`config.mk`:
```
export PLATFORM = asap7
export DESIGN_NAME = hash_result_scanner
export DESIGN_NICKNAME = d
export VERILOG_FILES = /design/src/rtl/hash_result_scanner.sv
export SDC_FILE = /design/constraint.sdc
export NUM_CORES = 1
export LEC_CHECK = 0
export ABC_AREA = 1
export BUFFER_PORTS_ARGS = -buffer_cell BUFx2_ASAP7_75t_R
export CAP_MARGIN = 20
export CORE_ASPECT_RATIO = 0.9
export CORE_MARGIN = 1
export CORE_UTILIZATION = 30
export CORNER = TC
export DETAILED_ROUTE_END_ITERATION = 6
export GPL_TIMING_DRIVEN = 0
export HOLD_SLACK_MARGIN = 15.0
export SLEW_MARGIN = 40
export SYNTH_ARGS = -nofsm -noshare
export SYNTH_HDL_FRONTEND = slang
export SYNTH_SLANG_ARGS = --single-unit
export TNS_END_PERCENT = 100
```
`constraint.sdc`:
```
# times in ps, capacitances in fF
create_clock -name clk -period 290 [get_ports clk]
set_clock_uncertainty 10 [all_clocks]
set_input_delay 58 -clock clk [delete_from_list [all_inputs] [get_ports clk]]
set_output_delay 58 -clock clk [all_outputs]
set_load 2 [all_outputs]
```
`src/rtl/hash_result_scanner.sv`:
```
// Scans NUM_NONCES hash-result words from memory and reports the smallest one and its index.
// Optional early exit on the first word below target: define SCAN_EARLY_EXIT_EN.
module hash_result_scanner #(
    parameter int NUM_NONCES = 16,
    parameter int IDX_W      = $clog2(NUM_NONCES)
) (
    input  logic              clk,
    input  logic              reset_n,
    input  logic              start,
    input  logic [15:0]       output_addr,
    input  logic [31:0]       target,
    output logic              done,
    output logic              found,
    output logic [IDX_W-1:0]  best_nonce,
    output logic [31:0]       best_hash,
    output logic              mem_clk,
    output logic              mem_we,
    output logic [15:0]       mem_addr,
    output logic [31:0]       mem_write_data,
    input  logic [31:0]       mem_read_data
);

    localparam logic [1:0] S_IDLE  = 2'd0;
    localparam logic [1:0] S_READ  = 2'd1;
    localparam logic [1:0] S_DRAIN = 2'd2;
    localparam logic [1:0] S_DONE  = 2'd3;

    localparam logic [IDX_W-1:0] LAST_IDX = IDX_W'(NUM_NONCES - 1);

    logic [1:0]       r_state;
    logic [IDX_W-1:0] r_cnt;
    logic [15:0]      r_mem_addr;
    logic [31:0]      r_target;
    logic             r_done;
    logic             r_found;
    logic [IDX_W-1:0] r_best_nonce;
    logic [31:0]      r_best_hash;

    logic             r_v1;
    logic             r_v2;
    logic [IDX_W-1:0] r_idx1;
    logic [IDX_W-1:0] r_idx2;
    logic [31:0]      r_min_hash;
    logic [IDX_W-1:0] r_min_idx;

    logic w_start;
    logic w_lower;
    logic w_last;
    logic w_hit;

    assign w_start = (r_state == S_IDLE) && start;
    assign w_lower = mem_read_data < r_min_hash;
    assign w_last  = r_v2 && (r_idx2 == LAST_IDX);

`ifdef SCAN_EARLY_EXIT_EN
    assign w_hit = r_v2 && (mem_read_data < r_target);
`else
    assign w_hit = 1'b0;
`endif

    // Control: address issue, state sequencing and result registers.
    always_ff @(posedge clk or negedge reset_n) begin
        if (!reset_n) begin
            r_state      <= S_IDLE;
            r_cnt        <= '0;
            r_mem_addr   <= '0;
            r_target     <= '0;
            r_done       <= 1'b0;
            r_found      <= 1'b0;
            r_best_nonce <= '0;
            r_best_hash  <= '0;
        end else begin
            case (r_state)
                S_IDLE: begin
                    if (start) begin
                        r_state      <= S_READ;
                        r_mem_addr   <= output_addr;
                        r_cnt        <= '0;
                        r_target     <= target;
                        r_done       <= 1'b0;
                        r_found      <= 1'b0;
                        r_best_nonce <= '0;
                        r_best_hash  <= '0;
                    end
                end
                S_READ: begin
                    if (w_hit) begin
                        r_state <= S_DONE;
                    end else if (r_cnt == LAST_IDX) begin
                        r_state <= S_DRAIN;
                    end else begin
                        r_cnt      <= r_cnt + IDX_W'(1);
                        r_mem_addr <= r_mem_addr + 16'd1;
                    end
                end
                S_DRAIN: begin
                    if (w_hit || w_last) begin
                        r_state <= S_DONE;
                    end
                end
                default: begin
                    r_done       <= 1'b1;
                    r_found      <= r_min_hash < r_target;
                    r_best_nonce <= r_min_idx;
                    r_best_hash  <= r_min_hash;
                    r_state      <= S_IDLE;
                end
            endcase
        end
    end

    // Read-return pipeline and running minimum; a hit flushes in-flight reads.
    always_ff @(posedge clk or negedge reset_n) begin
        if (!reset_n) begin
            r_v1       <= 1'b0;
            r_v2       <= 1'b0;
            r_idx1     <= '0;
            r_idx2     <= '0;
            r_min_hash <= '1;
            r_min_idx  <= '0;
        end else begin
            r_v1   <= (r_state == S_READ) && !w_hit;
            r_v2   <= r_v1 && !w_hit;
            r_idx1 <= r_cnt;
            r_idx2 <= r_idx1;
            // All-ones seed with index 0 keeps the earliest word on an all-ones region.
            if (w_start) begin
                r_min_hash <= '1;
                r_min_idx  <= '0;
            end else if (r_v2 && w_lower) begin
                r_min_hash <= mem_read_data;
                r_min_idx  <= r_idx2;
            end
        end
    end

    assign done           = r_done;
    assign found          = r_found;
    assign best_nonce     = r_best_nonce;
    assign best_hash      = r_best_hash;
    assign mem_clk        = clk;
    assign mem_we         = 1'b0;
    assign mem_addr       = r_mem_addr;
    assign mem_write_data = 32'd0;

endmodule

```
* Word-level counts from Yosys, hierarchy flattened
Cells that the tools add are included.
Widths: inputs -> output; s select.
** Cells by class
- Add/subtract/negate cells :: 2
- $lt $le $gt $ge :: 2
- Equal/unequal tests :: 8
- Muxes and demuxes :: 20
- Bitwise logic cells :: 1
- Reduce and logical (&&, ||, !) cells :: 11
** Operators with widths (number)
- $mux 32 :: 3
- $lt 32x32->1 :: 2
- $pmux 32 s2 :: 1
- $mux 16 :: 2
- $pmux 16 s2 :: 1
- $add 16x1->16 const B :: 1
- $mux 4 :: 4
- $pmux 4 s2 :: 2
- $eq 4x4->1 const B :: 2
- $ne 2x2->1 const B :: 4
- $mux 2 :: 3
- $pmux 2 s3 :: 1
- $reduce_and 3->1 :: 2
- $add 4x1->4 const B :: 1
- $pmux 1 s2 :: 2
- $reduce_and 2->1 :: 2
- $reduce_bool 2->1 :: 2
- $logic_and 1x1->1 :: 3
- $eq 2x1->1 const B :: 1
- $eq 2x2->1 const B :: 1
- $logic_not 2->1 :: 1
- $reduce_or 2->1 :: 1
- $mux 1 :: 1
- $not 1->1 :: 1
** Storage, ports and cells
- Bits in registers :: 138
- Output and inout bits :: 88
- Logic and storage cells :: 58

* Depth between registers and ports, before layout
- Depth after elaboration :: 4
- Gate-level depth with buffers :: 13
- Depth with buffers taken out :: 11

==> results by group <==
Detailed routing
  – First DRT Iteration DRCs: approximately 130
  – First-pass DRT Iterations: 4
  – M3 wire len: around 1.6 mm
  – M2 wire length: ~1.2 mm
  – WL M4: around 290 microns
  – Vias: between 10k and 15k
  – Routed Antenna Nets: 0
  – Via-per-instance ratio: between 6 and 7
  – Drc violations: 0
  – Final wirelength: around 3.2 mm
  – Routed length per instance: 1.91 microns

Placement
  – Placement Setup Slack: -53.0 ps
  – Detailed placement HPWL: roughly 2.3 mm
  – PortBufs: approximately 140
  – Final Wtd Congestion: around 0.55
  – DP Area: roughly 150 sq um
  – Placed insts: around 1.3k

Timing
  – Setup TNS: -1175 ps
  – Max Slew Vio Count: 0
  – Rel. slew slack: between 50% and 60%
  – Final setup fails: 45
  – Fin. Hold Viols: 0
  – Least-Margin Pin Slew: around 150 ps
  – Final critical-path share of the clock period: 113%
  – RSZ-0062 raised after global routing: yes
  – Setup ws final: -36.5 ps
  – Final min period: around 330 ps
  – Fmax: between 3000 and 4000 MHz

Global route
  – GRT Total Usage: 7.97%
  – Largest net degree at the start of global routing: between 50 and 60
  – Gr ovfl total: 0
  – First-pass GRT wire length: slightly above 5 mm
  – Vias in the first global route: roughly 10k

Logic synthesis
  – Netlist cell types: 40
  – Area leader, netlist: DFFASRHQNx1
  – Synth Flop Type: DFFASRHQNx1
  – Warnings, synthesis: 1
  – Post-synthesis adder-cell area fraction: 1.46%
  – Post-synthesis compound-gate area fraction: 23.9%
  – Async set-reset flop share out of synthesis: 100%
  – Area contributors post-synth: DFFASRHQNx1 41%, OAI21x1 6.1%, AOI21x1 5.4%
  – FF+latch count, synth: between 100 and 150
  – Simple-gate share of the synthesized area: approximately 18%
  – Synthesized area: about 130 sq um
  – Seq/Total Area, Yosys: between 40% and 50%
  – Post-synthesis xor/xnor area fraction: under 10%
  – Avg Cell Area, Syn: around 0.14 sq um
  – Largest family of logic cells by synthesized area: compound AO/OA/AOI/OAI gates
  – Yosys top cell area share: 41.5%
  – Synth Instances: approximately 890

Final layout
  – Fillers: approximately 2.1k
  – Antenna Cells: 0
  – Cell area after layout: 184 sq um
  – Layout cell share with drive strength beyond 1: 44.2%
  – Final Non-Filler Cells: ~1.7k
  – Area grow syn2layout: 45.8%
  – Post-layout nets: 1,631

Setup path
  – Critical Path Sink Type: flip-flop
  – WP data required: around 360 ps
  – Critical Path Fanout Max: 10
  – Critical path startpoint category: flip-flop
  – Worst Path Arrival: 392 ps
  – Setup CP Type: flip-flop to flip-flop
  – CP Cell Sequence: OR2x2 -> NAND2x1 -> NOR2x1 -> NAND2x1 -> NOR2x1 -> AND2x2 -> OAI21x1 -> BUFx6f -> BUFx12f -> AOI21x1 -> OAI21x1
  – Critical path's slowest cell: DFFASRHQNx1
  – Crit-path max cell delay: between 60 and 70 ps

Clocking
  – CTS clk-pin slew, worst paths: 13 ps
  – CTS tree: built
  – Clock Latency Late Sink: 109 ps

Die
  – IO Pins: between 150 and 200
  – Core area: between 400 and 500 sq um
  – Die Ht: 21.5 microns
  – Die X: 23.6 microns
  – # rows: between 70 and 80
  – Starting Density: 30.5%
  – Die ar.: just over 500 sq um

Run
  – Max cap viols: 0

Status
  – Failing checks: negative setup slack
  – Outcome: complete, but fails checks

Power
  – VDD IR-drop max: just under 0.01 V
  – Leak: about 140 nW
  – Power Dens Cells: 23,200 nW/um^2
  – Tot Pwr: 4.26 mW

Worst hold path
  – Hold WC Path Type: input pin to flip-flop
==> critical path: cells and delay by family, from the launching register on <==
family          cells  cell delay [ps]
flops               1               63
simple gates        6              130
compound gates      3               35
buf+inv             2               50
==> layout make-up <==
class	count	area [sq um]	area share, %
tie	171	7.48	4.07
sequential	138	52.3	28.4
clock buffer	29	7.39	4.02
tap	142	4.14	2.25
timing repair buffer	467	36.9	20.1
inverter	154	7.06	3.84
buffer	75	8.25	4.49
multi-input combinational	520	59.8	32.5
clock inverter	7	0.583	0.317
==> cells in the final DEF (no fill, tap or decap), drive strengths merged, types with 17 or more instances in the layout <==
| master | instances |
|---|---|
| TIEHI | 138 |
| AO21 | 57 |
| AO32 | 37 |
| BUF | 571 |
| NAND2 | 49 |
| DFFASRHQN | 138 |
| AOI21 | 58 |
| OAI21 | 66 |
| NOR2 | 75 |
| NOR3 | 37 |
| AND2 | 17 |
| XOR2 | 17 |
| TIELO | 33 |
| INV | 161 |
==> synth_stat cells (9+ instances only) <==
library cell	number
AND2x2	17
NAND2x1	49
MAJx2	14
AO32x1	37
XOR2x2	14
AND3x1	9
AO21x1	57
OAI21x1	66
NOR3x1	37
AOI21x1	58
DFFASRHQNx1	138
NOR2x1	73
INVx1	150
AOI22x1	11
NAND3x1	14
OA21x2	15
BUFx2	61
BUFx12f	9
==> what timing repair did <==
| item | in CTS | in global routing |
|---|---|---|
| setup buffers | 49 | 22 |
| hold endpoints to repair | 158 | 4 |
| endpoints found under the setup margin | 93 | 90 |
| hold buffers | 253 | 4 |
| cloned | 1 | 0 |
| resized for setup | 35 | 14 |
| pin swaps | 14 | 15 |
==> path summary, 6_finish.rpt <==
kind,startpoint,slack (ps),endpoint,depth (start not counted)
min reg2reg,r_idx1[3]$_DFF_PN0_,28,r_idx2[3]$_DFF_PN0_,1
min,output_addr[3],17,mem_addr[3]$_DFFE_PN0P_,6
max in group asynchronous,reset_n,112,r_min_hash[2]$_DFFE_PN1P_,7
max,r_min_hash[23]$_DFFE_PN1P_,-37,r_min_hash[5]$_DFFE_PN1P_,11
min in group asynchronous,reset_n,24,r_target[22]$_DFFE_PN0P_,6
max reg2reg,r_min_hash[23]$_DFFE_PN1P_,-37,r_min_hash[5]$_DFFE_PN1P_,11
==> per-stage QoR <==
stage | utilization (%) | hold slack (ps)
CTS | 43.9 | 15.1
finish | 44.5 | 17.1
detailed placement | 36.1 | 37.0
global route | 44.5 | 15.2
floorplan | - | 21.3
global placement | 35.9 | 36.6
==> power breakdown <==
group / total [mW] / leakage, nW / internal, mW / switching (mW)
clock network: 0.819 / 12.1 / 0.541 / 0.278
logic: 2.33 / 105 / 1.10 / 1.23
registers: 1.12 / 24.1 / 0.922 / 0.195
==> sequential cells by signal, indices dropped and copies added, names as in the netlist <==
signal,count
best_hash,32
r_min_hash,32
r_target,32
mem_addr,16
best_nonce,4
r_cnt,4
r_idx1,4
r_idx2,4
r_min_idx,4
r_state,2
done,1
found,1
r_v1,1
r_v2,1
==> kinds of logic after synthesis <==
kind of cell    Yosys count
other cells               2
xor+xnor                 25
simple gates            215
compound gates          266
flops                   138
fa+ha+maj                14
buf+inv                 232
==> routing by layer <==
metal	GRT usage, %	part of all wire, %
M4	2.77	8.8
M2	17.6	38
M3	16.2	50
M6	0	0
M7	0.123	0.15
M5	2.30	3.3
No activity file was read; power rests on OpenSTA's default activity.
